## src/rtl/hazard_stall_ctrl_pkg.sv

```systemverilog
// rtl/hazard_stall_ctrl_pkg.sv - shared types and default widths for the pipeline stall controller
package hazard_stall_ctrl_pkg;

    typedef enum logic [1:0] {
        RUN      = 2'd0,
        FLUSH    = 2'd1,
        MEM_WAIT = 2'd2
    } hz_state_t;

    localparam int HZ_REG_IDX_W = 3;
    localparam int HZ_CNT_W     = 16;

endpackage

```

## src/rtl/hazard_stall_ctrl_sat_counter.sv

```systemverilog
// rtl/hazard_stall_ctrl_sat_counter.sv - saturating event counter with synchronous clear
module sat_counter #(
    parameter int W = 16
) (
    input  logic         clk,
    input  logic         rst,
    input  logic         clr,
    input  logic         inc,
    output logic [W-1:0] count
);

    always_ff @(posedge clk or negedge rst) begin
        if (!rst) begin
            count <= '0;
        end else if (clr) begin
            count <= '0;
        end else if (inc && (count != {W{1'b1}})) begin
            count <= count + W'(1);
        end
    end

endmodule

```

## src/rtl/hazard_stall_ctrl.sv

```systemverilog
// rtl/hazard_stall_ctrl.sv - load-use, branch-flush and memory-freeze control for the pipeline registers and PC
module hazard_stall_ctrl
    import hazard_stall_ctrl_pkg::*;
#(
    parameter int REG_IDX_W      = HZ_REG_IDX_W,
    parameter int CNT_W          = HZ_CNT_W,
    parameter int BRANCH_PENALTY = 2,
    parameter int MEM_TIMEOUT    = 64
) (
    input  logic                 clk,
    input  logic                 rst,
    input  logic [REG_IDX_W-1:0] id_rs1,
    input  logic [REG_IDX_W-1:0] id_rs2,
    input  logic                 id_use_rs1,
    input  logic                 id_use_rs2,
    input  logic                 ex_mem_read,
    input  logic                 ex_rf_write_en,
    input  logic [REG_IDX_W-1:0] ex_rd,
    input  logic                 branch_taken,
    input  logic                 mem_req,
    input  logic                 mem_ready,
    input  logic                 perf_clr,
    output logic                 pc_write_en,
    output logic                 pr1_write_en,
    output logic                 pr1_flush,
    output logic                 pr2_write_en,
    output logic                 pr2_flush,
    output logic                 pr3_write_en,
    output logic [CNT_W-1:0]     stall_cnt,
    output logic [CNT_W-1:0]     flush_cnt,
    output logic                 mem_timeout
);

    localparam int FL_W = $clog2(BRANCH_PENALTY + 1);
    localparam int WC_W = $clog2(MEM_TIMEOUT + 1);
    localparam logic [FL_W-1:0] FL_RELOAD = FL_W'(BRANCH_PENALTY - 1);
    localparam logic [WC_W-1:0] WC_MAX    = WC_W'(MEM_TIMEOUT);

    hz_state_t       state, state_next, saved_state, saved_next, eff_state;
    logic [FL_W-1:0] flush_left, flush_left_next;
    logic [WC_W-1:0] wcnt, wcnt_next, wcnt_inc;
    logic            mem_stall, load_use, flush_inc, stall_inc;

    assign mem_stall = mem_req & ~mem_ready;
    assign load_use  = ex_mem_read & ex_rf_write_en &
                       ((id_use_rs1 & (id_rs1 == ex_rd)) | (id_use_rs2 & (id_rs2 == ex_rd)));
    assign wcnt_inc  = (wcnt == WC_MAX) ? wcnt : wcnt + WC_W'(1);
    // On the release cycle of a freeze, behave as the state that was interrupted.
    assign eff_state = (state == MEM_WAIT) ? saved_state : state;

    always_comb begin
        pc_write_en     = 1'b1;
        pr1_write_en    = 1'b1;
        pr1_flush       = 1'b0;
        pr2_write_en    = 1'b1;
        pr2_flush       = 1'b0;
        pr3_write_en    = 1'b1;
        state_next      = eff_state;
        saved_next      = saved_state;
        flush_left_next = flush_left;
        wcnt_next       = '0;
        flush_inc       = 1'b0;
        if (!rst) begin
            pc_write_en  = 1'b0;
            pr1_write_en = 1'b0;
            pr2_write_en = 1'b0;
            pr3_write_en = 1'b0;
            pr1_flush    = 1'b1;
            pr2_flush    = 1'b1;
            state_next   = RUN;
        end else if (mem_stall) begin
            pc_write_en  = 1'b0;
            pr1_write_en = 1'b0;
            pr2_write_en = 1'b0;
            pr3_write_en = 1'b0;
            state_next   = MEM_WAIT;
            saved_next   = (state == MEM_WAIT) ? saved_state : state;
            wcnt_next    = wcnt_inc;
        end else if (branch_taken) begin
            pr1_flush = 1'b1;
            pr2_flush = 1'b1;
            flush_inc = 1'b1;
            if (BRANCH_PENALTY > 1) begin
                state_next      = FLUSH;
                flush_left_next = FL_RELOAD;
            end else begin
                state_next = RUN;
            end
        end else if (eff_state == FLUSH) begin
            pr1_flush       = 1'b1;
            pr2_flush       = 1'b1;
            flush_left_next = flush_left - FL_W'(1);
            state_next      = (flush_left <= FL_W'(1)) ? RUN : FLUSH;
        end else if (load_use) begin
            pc_write_en  = 1'b0;
            pr1_write_en = 1'b0;
            pr2_flush    = 1'b1;
        end
    end

    assign stall_inc = rst & ~pc_write_en;

    always_ff @(posedge clk or negedge rst) begin
        if (!rst) begin
            state       <= RUN;
            saved_state <= RUN;
            flush_left  <= '0;
            wcnt        <= '0;
            mem_timeout <= 1'b0;
        end else begin
            state       <= state_next;
            saved_state <= saved_next;
            flush_left  <= flush_left_next;
            wcnt        <= wcnt_next;
            if (perf_clr) begin
                mem_timeout <= 1'b0;
            end else if (mem_stall && (wcnt_inc == WC_MAX)) begin
                mem_timeout <= 1'b1;
            end
        end
    end

    sat_counter #(.W(CNT_W)) u_stall_cnt (
        .clk   (clk),
        .rst   (rst),
        .clr   (perf_clr),
        .inc   (stall_inc),
        .count (stall_cnt)
    );

    sat_counter #(.W(CNT_W)) u_flush_cnt (
        .clk   (clk),
        .rst   (rst),
        .clr   (perf_clr),
        .inc   (flush_inc),
        .count (flush_cnt)
    );

endmodule

```

## config.mk

```make
export PLATFORM = ihp-sg13g2
export DESIGN_NAME = hazard_stall_ctrl
export DESIGN_NICKNAME = d
export VERILOG_FILES = /design/src/rtl/hazard_stall_ctrl_pkg.sv /design/src/rtl/hazard_stall_ctrl_sat_counter.sv /design/src/rtl/hazard_stall_ctrl.sv
export SDC_FILE = /design/constraint.sdc
export NUM_CORES = 1
export LEC_CHECK = 0
export BUFFER_PORTS_ARGS = -buffer_cell sg13g2_buf_2
export CORE_ASPECT_RATIO = 1.1
export CORE_MARGIN = 18
export CORE_UTILIZATION = 45
export CTS_BUF_LIST = sg13g2_buf_4
export DETAILED_ROUTE_END_ITERATION = 12
export PLACE_DENSITY = 0.69
export SYNTH_ARGS = -nofsm -noshare
export SYNTH_HDL_FRONTEND = slang
export SYNTH_HIERARCHICAL = 1
export SYNTH_SLANG_ARGS = --single-unit
```

## constraint.sdc

```tcl
create_clock -name clk -period 1.6 [get_ports clk]
set_input_delay 0.24 -clock clk [delete_from_list [all_inputs] [get_ports clk]]
set_output_delay 0.24 -clock clk [all_outputs]
set_load 0.02 [all_outputs]
```

# Word level (Yosys, flattened, before mapping)
# Cells that the tools add are included.
# classes
add_sub_neg	4
mul	0
n_div	0
order_cmp	1
eq_ne	8
shifts	0
muxes	36
bitwise_logic	10
n_reduce_logical	9
# op_table
op	count
16-bit two-way mux	4
16-bit by 1-bit adder with 16-bit output, second input constant	2
16-bit != test, second input constant	2
1-bit two-way mux	22
7-bit two-way mux	3
7-bit equality test, second input constant	2
2-bit two-way mux	7
2-bit nonzero test	4
7-bit by 1-bit adder with 7-bit output, second input constant	1
1-bit bitwise AND	6
3-bit equality test	2
1-bit logical AND	3
1-bit inverter	3
3-bit AND reduction	1
2-bit by 1-bit equality test with 1-bit output, second input constant	1
2-bit equality test, second input constant	1
2-bit by 1-bit <= comparator with 1-bit output, second input constant	1
2-bit AND reduction	1
2-bit by 1-bit subtractor with 2-bit output, second input constant	1
1-bit OR	1
# word_totals
reg_bits	46
latch_bits	0
ramBits	0
mem_bits_ro	0
in_bits	19
wordCells	75
mem_count	0

# Depth between registers and ports, before layout
# Gate-level depths: netlist of run 1.
# depth
ltp_word	14
depth_mapped	8
depth_no_buf	8

# By module
# The synthesis of run 1 kept the hierarchy.
# by_module_without_submodules
mod	instances	cells_each	area_per_inst_um2
sat_counter	2	89	1466.0
hazard_stall_ctrl	1	94	1478.7

# Worst setup path before layout of run 1
# No wires, ideal clock.
# synth_path
path_type	register to register
from	register state[0]
to	register u_stall_cnt.count[13]
t_arrival_ns	1.648
t_required_ns	1.478
setup_slack_ns	-0.170
stages_incl_launch_ff	9
n_path_buf	0
synth_period_minus_slack_ns	1.770
path_cell_list	dfrbpq_1 > nor2_1 > a221oi_1 > o21ai_1 > nor2_1 > nand3_1 > nor4_2 > and3_1 > mux2_1
# synth_between
elab_chain_cells	11
# synth_rtl
item	line_no	rtl
start: declaration	hazard_stall_ctrl.sv:39	hz_state_t state, state_next, saved_state, saved_next, eff_state;
start signal: assignment	hazard_stall_ctrl.sv:111	state <= state_next;
2-bit equality test	hazard_stall_ctrl.sv:49	assign eff_state = (state == MEM_WAIT) ? saved_state : state;
2-bit two-way mux (*)	n/a	
2-bit by 1-bit equality test with 1-bit output (*)	hazard_stall_ctrl.sv:89	end else if (eff_state == FLUSH) begin
1-bit two-way mux (*)	hazard_stall_ctrl.sv:89	
1-bit two-way mux (*)	hazard_stall_ctrl.sv:79	end else if (branch_taken) begin
1-bit two-way mux (*)	hazard_stall_ctrl.sv:71	end else if (mem_stall) begin
1-bit two-way mux (*)	hazard_stall_ctrl.sv:63	if (!rst) begin
1-bit inverter (*)	hazard_stall_ctrl.sv:101	assign stall_inc = rst & ~pc_write_en;
1-bit bitwise AND (*)	hazard_stall_ctrl.sv:101	
named net stall_inc	hazard_stall_ctrl.sv:42	logic mem_stall, load_use, flush_inc, stall_inc;
1-bit logical AND (*)	hazard_stall_ctrl_sat_counter.sv:17	end else if (inc && (count != {W{1'b1}})) begin
2-bit nonzero test (no line) (*)	n/a	
end signal: assignment	hazard_stall_ctrl_sat_counter.sv:18	count <= count + W'(1);
end: declaration	hazard_stall_ctrl_sat_counter.sv:9	output logic [W-1:0] count
# The timed path passes the listed nets; every way through them passes the cells marked *.
# A chain may end at the register's enable or synchronous reset.

# Worst setup path in the final report of run 1
# layout_path
from	register state[1]
to	register u_stall_cnt.count[13]
# Same word-level chain as after synthesis.

==> impl_metrics.toml, run 1 <==
[clock_network]
holdBufCountCts = 0
cts_sinks = 46
clock-root-buffer = "buf_4"
cts_tree = "built"
insertion_delay_ns = 0.23
h-tree-depth = 3
numCtsBuffers = 9
clock_path_buffers = 2
clk_pin_slew_ns = 0.05

[final_layout]
fin_area_um2 = 5320
final_net_count = 385
num_antenna_cells = 0
syn2layout_area_growth_pct = 20.6
drive_above_1_share_pct = 21.6
final_core_util_pct = 55.4

[timing]
drv_fanout = 0
report.final.hold_viol_count = 0
max_slew_margin_pct = 85.2
rsz0062_at_grt = "no"
setup_viol = 0
fin_crit_sh_pct = 91.9
slew_violations = 0
fin_crit_ns = 1.47
fmax_mhz = 680
tightest_slew_ns = 0.370
finClkSkew_ns = 0.00490

[detailed_routing]
routed_via_density = 5.96
top_layer_used = "Metal4"
avgRoutedWirePerCell_um = 22.9
dr_wl_metal3_mm = 3.62
drtPass1Iterations = 4
ant_nets = 0
dr_wl_metal4_um = 123
drc_errors = 0
wl_metal2_mm = 4.74
routed_wirelength_mm = 8.48
vias = 2213
drt-initial-drc-count = 129

[worst_setup_path]
worstPathMaxFanout = 3
cp-start-kind = "flip-flop"
required_ns = 1.72
criticalPathCategory = "reg -> reg"
crit_arrival_ns = 1.59
worstSetupEndpointType = "flip-flop"

[logic_synthesis]
synth_fp_nets = 291
ys_seq_elements = 46
postSynthAreaPerCell_um2 = 16.2
yosys-top-cells-area = "dfrbpq_1 (51%), a21oi_1 (6.6%), nor3_1 (5.6%)"
synth_seq_area_share_pct = 51.1
yosysTopAreaCell = "dfrbpq_1"
synth-main-ff-cell = "dfrbpq_1"
synth_top_area_share_pct = 51.1
ys_types = 27
syn_area_um2 = 4410
synth.most_common_cell = "dfrbpq_1"
syn_inst = 272
synth-warning-count = 5
yosys-top-cells-count = "dfrbpq_1 (46), a21oi_1 (32), nor3_1 (27), nor2_1 (25), inv_1 (21)"

[die]
die_h_um = 140
n_tap_cell = 0
design.core.area_um2 = 9600
io-pin-count = 58
die_x_um = 130
initial_utilization_pct = 45.9
rows = 27
die-area_um2 = 18200

[outcome]
status = "complete, no violations"

[place]
port_buffers = 57
dp_hpwl_mm = 6.54
gp_congestion = 0.569
place_area_um2 = 5130

[pwr]
ir_drop_uv = 1570
power_per_cell_area_nw_per_um2 = 424
p_leak_nw = 290
p_total_w = 0.00225

[global_routing]
grt_pass1_vias = 2235
grt-ovfl-total = 0
grt_pass1_wl_mm = 13.8
grt_max_degree = 9
antenna_found_initial = 0
grtUsageTotal_pct = 6.64

[min_path]
hold_path_class = "in -> reg"

[job]
drv_cap = 0
[flip-flops by register name (all words and copies together), names as in the netlist]
register / flops
flush_left: 2
mem_timeout: 1
saved_state: 2
state: 2
u_flush_cnt/count: 16
u_stall_cnt/count: 16
wcnt: 7
[layout by cell type, fill, tap and decap left out, drive strengths merged]
cell,synthesis,layout
nand4,6,6
xnor2,6,6
dfrbpq,46,46
or2,5,5
nand3,14,14
a21o,2,2
nor3,27,27
and2,7,7
nand2,12,12
a21oi,32,32
nor2,25,25
inv,21,28
a221oi,4,4
o21ai,14,14
mux2,3,3
and3,6,6
nor2b,13,13
nor4,3,3
and4,11,11
a22oi,1,1
nand2b,2,2
xor2,6,6
buf,4,96
nand3b,2,2
[path summary, 6_finish.rpt]
path	slack [ns]	to	cells after the start	from
hold / removal	0.20	u_flush_cnt/count[14]	2	perf_clr
hold reg to reg	0.29	mem_timeout	2	mem_timeout
setup reg to reg	0.13	u_stall_cnt/count[13]	9	state[1]
setup / recovery	0.13	u_stall_cnt/count[13]	9	state[1]
min in group asynchronous	0.34	state[0]	2	rst
max in group asynchronous	0.55	u_flush_cnt/count[12]	5	rst
[per-layer routing]
metal / GRT usage, % / vias up
Metal1: - / 1193
Metal2: 17.9 / 990
Metal3: 9.79 / 30
Metal4: 0 / 0
Metal5: 0 / -
[worst max-delay path: stages, from the launching register on]
cell,delay (ns)
dfrbpq_2,0.20
inv_1,0.05
a221oi_1,0.20
o21ai_1,0.14
nor2_2,0.08
nand3_1,0.15
nor4_2,0.16
buf_1,0.10
and3_1,0.13
mux2_1,0.16
[power breakdown]
part | switching (W) | internal, W
Sequential | 0.0000280 | 0.00160
Combinational | 0.0000808 | 0.0000640
Clock | 0.000261 | 0.000220
[layout make-up]
cell class / count / area, µm²
Fill cell: 546 / 4280
Sequential cell: 46 / 2260
Multi-Input combinational cell: 201 / 2030
Timing Repair Buffer: 87 / 746
Clock buffer: 9 / 131
Inverter: 21 / 116
Clock inverter: 7 / 38.1
[cell families (layout without fill, tap and decap cells)]
family / after synthesis / in the layout / share of synthesized area (%)
simple gates: 133 / 133 / 28.9
mux: 3 / 3 / 1.23
flops: 46 / 46 / 51.1
xor+xnor: 12 / 12 / 3.95
compound gates: 53 / 53 / 11.6
buf+inv: 25 / 124 / 3.25
[metrics by stage]
step           worst slack [ns]  cells  setup TNS (ns)  hold slack [ns]
4_1_cts                  0.0818    370               0            0.187
5_1_grt                  0.0120    371               0            0.186
6_report                  0.129    371               0            0.198
3_3_place_gp             0.0442    354               0            0.283
2_1_floorplan           -0.0588    272         -0.0588            0.286
3_5_place_dp            -0.0253    354         -0.0266            0.284
[timing repair]
| item | in CTS | in global routing |
|---|---|---|
| setup buffers | 0 | 1 |
| gates resized for setup | 0 | 3 |
| endpoints found under the setup margin | 0 | 7 |
Note: power is estimated with default switching activity, not from simulation.
==> run 2: changes to the inputs <==
--- a/config.mk
+++ b/config.mk
@@ -6,7 +6,7 @@
 export NUM_CORES = 1
 export LEC_CHECK = 0
 export BUFFER_PORTS_ARGS = -buffer_cell sg13g2_buf_2
-export CORE_ASPECT_RATIO = 1.1
+export CORE_ASPECT_RATIO = 0.5
 export CORE_MARGIN = 18
 export CORE_UTILIZATION = 45
 export CTS_BUF_LIST = sg13g2_buf_4
==> impl_metrics.toml, run 2 (synthesized netlist as in run 1, its figures left out) <==
[outcome]
status = "complete, no violations"

[min_path]
min-delay-start = "perf_clr"
min_to = "u_flush_cnt/count[9]"
min_path_cells = 2
hold_path_class = "in -> reg"

[detailed_routing]
drtPass1Iterations = 4
ant_nets = 0
vias = 2207
avgRoutedWirePerCell_um = 23.0
drc_errors = 0
drt-initial-drc-count = 168
routed_wirelength_mm = 8.51
routed_via_density = 5.96
wl_metal2_mm = 4.89
dr_wl_metal3_mm = 3.49
top_layer_used = "Metal4"
dr_wl_metal4_um = 122

[final_layout]
top_regs = "u_flush_cnt/count: 16 flops, u_stall_cnt/count: 16 flops, wcnt: 7 flops"
syn2layout_area_growth_pct = 20.3
final_net_count = 385
drive_above_1_share_pct = 21.4
final_common_cell = "buf_2"
num_antenna_cells = 0
layout_common_cells = "buf_2 (60), dfrbpq_1 (44), a21oi_1 (32)"
stdcell_count = 370

[timing]
report.final.hold_viol_count = 0
holdWs_ns = 0.176
fmax_mhz = 657
fin_tns_setup_ns = 0
rsz0062_at_grt = "yes"
max_slew_margin_pct = 86.7
fin_crit_ns = 1.52
fin_crit_sh_pct = 95.1
setup_viol = 0
tightest_slew_ns = 0.333
drv_fanout = 0
finClkSkew_ns = 0.00681
slew_violations = 0

[worst_setup_path]
r2r_slack_ns = 0.08
r2r-start = "state[1]"
timing.rr.end = "u_stall_cnt/count[14]"
worstSetupEndpointType = "flip-flop"
required_ns = 1.69
criticalPathCategory = "reg -> reg"
cp-start-kind = "flip-flop"
crit_arrival_ns = 1.61
crit_path_start = "state[1]"
reg2reg_depth = 9
worstPathMaxFanout = 5

[die]
io-pin-count = 58
n_tap_cell = 0
die-area_um2 = 18700
die_h_um = 106
rows = 18
die_x_um = 176
design.core.area_um2 = 9500
initial_utilization_pct = 46.4

[pwr]
power.switching_w = 0.000369
power_frac_seq_pct = 72.3
ir_drop_uv = 4040
p_comb_share_pct = 6.4
p_total_w = 0.00225
p_leak_nw = 285
p_int_w = 0.00188
p_sw_share_pct = 16.4
power_per_cell_area_nw_per_um2 = 424
clock_power_share_pct = 21.3

[global_routing]
grt_max_degree = 9
grt_pass1_vias = 2288
antenna_found_initial = 0
grtUsageTotal_pct = 6.47
grt_pass1_wl_mm = 14.1
grt-ovfl-total = 0

[place]
gp_congestion = 0.470
dp_hpwl_mm = 6.70
port_buffers = 57
dp.cells = 354

[clock_network]
clock_path_buffers = 2
cts_sinks = 46
clock-root-buffer = "buf_4"
insertion_delay_ns = 0.23
cts_tree = "built"
holdBufCountCts = 0
numCtsBuffers = 9
clk_pin_slew_ns = 0.05
h-tree-depth = 3

[job]
drv_cap = 0
[run 2: power groups by stage]
stage | Combinational, W | Sequential, W | Clock, W
after floorplan | 0.0000736 | 0.00164 | 0
after global placement | 0.000142 | 0.00165 | 0
after detailed placement | 0.000146 | 0.00165 | 0
after CTS | 0.000147 | 0.00163 | 0.000497
after global routing | 0.000163 | 0.00163 | 0.000540
final | 0.000145 | 0.00163 | 0.000478
[run 2: timing repair]
action | 4_1_cts | 5_1_grt
setup buffers | 0 | 1
endpoints found under the setup margin | 0 | 5
gates resized for setup | 0 | 3
endpoints found under the hold margin | 0 | 0
[run 2: how the worst max path moves through the flow]
stage	end	slack [ns]
CTS	u_stall_cnt/count[14]	0.06
global placement	u_stall_cnt/count[14]	0.01
floorplan	u_stall_cnt/count[13]	-0.06
detailed placement	u_stall_cnt/count[14]	-0.04
finish	u_stall_cnt/count[14]	0.08
global route	u_stall_cnt/count[14]	-0.06
[run 2: layer usage]
metal	track usage (%)	vias up
Metal5	0	-
Metal4	0	0
Metal3	9.68	38
Metal2	17.3	972
Metal1	-	1197
[run 2: per-stage QoR]
| step | cell area, µm² | util [%] | setup slack, ns |
|---|---|---|---|
| global placement | 5120 | 53.9 | 0.0118 |
| finish | 5310 | 55.8 | 0.0783 |
| CTS | 5290 | 55.6 | 0.0613 |
| detailed placement | 5120 | 53.9 | -0.0398 |
| global route | 5310 | 55.8 | -0.0554 |
| floorplan | 4420 | - | -0.0588 |
[run 2: critical path, cell delays in order (launching register included)]
cell and delay [ns]:
dfrbpq_1 0.20, inv_1 0.06, a221oi_1 0.19, o21ai_1 0.13
nor2_2 0.08, nand3_1 0.17, nor4_2 0.15, buf_2 0.14
nand3_1 0.11, a221oi_1 0.16
[run 2: layout make-up]
cell class | count | area [µm²]
fillers | 535 | 4200
flip-flops and latches | 46 | 2260
multi-input cells | 201 | 2030
repair buffers | 87 | 740
clock buffers | 9 | 131
inverters | 21 | 116
clock inverters | 6 | 32.7
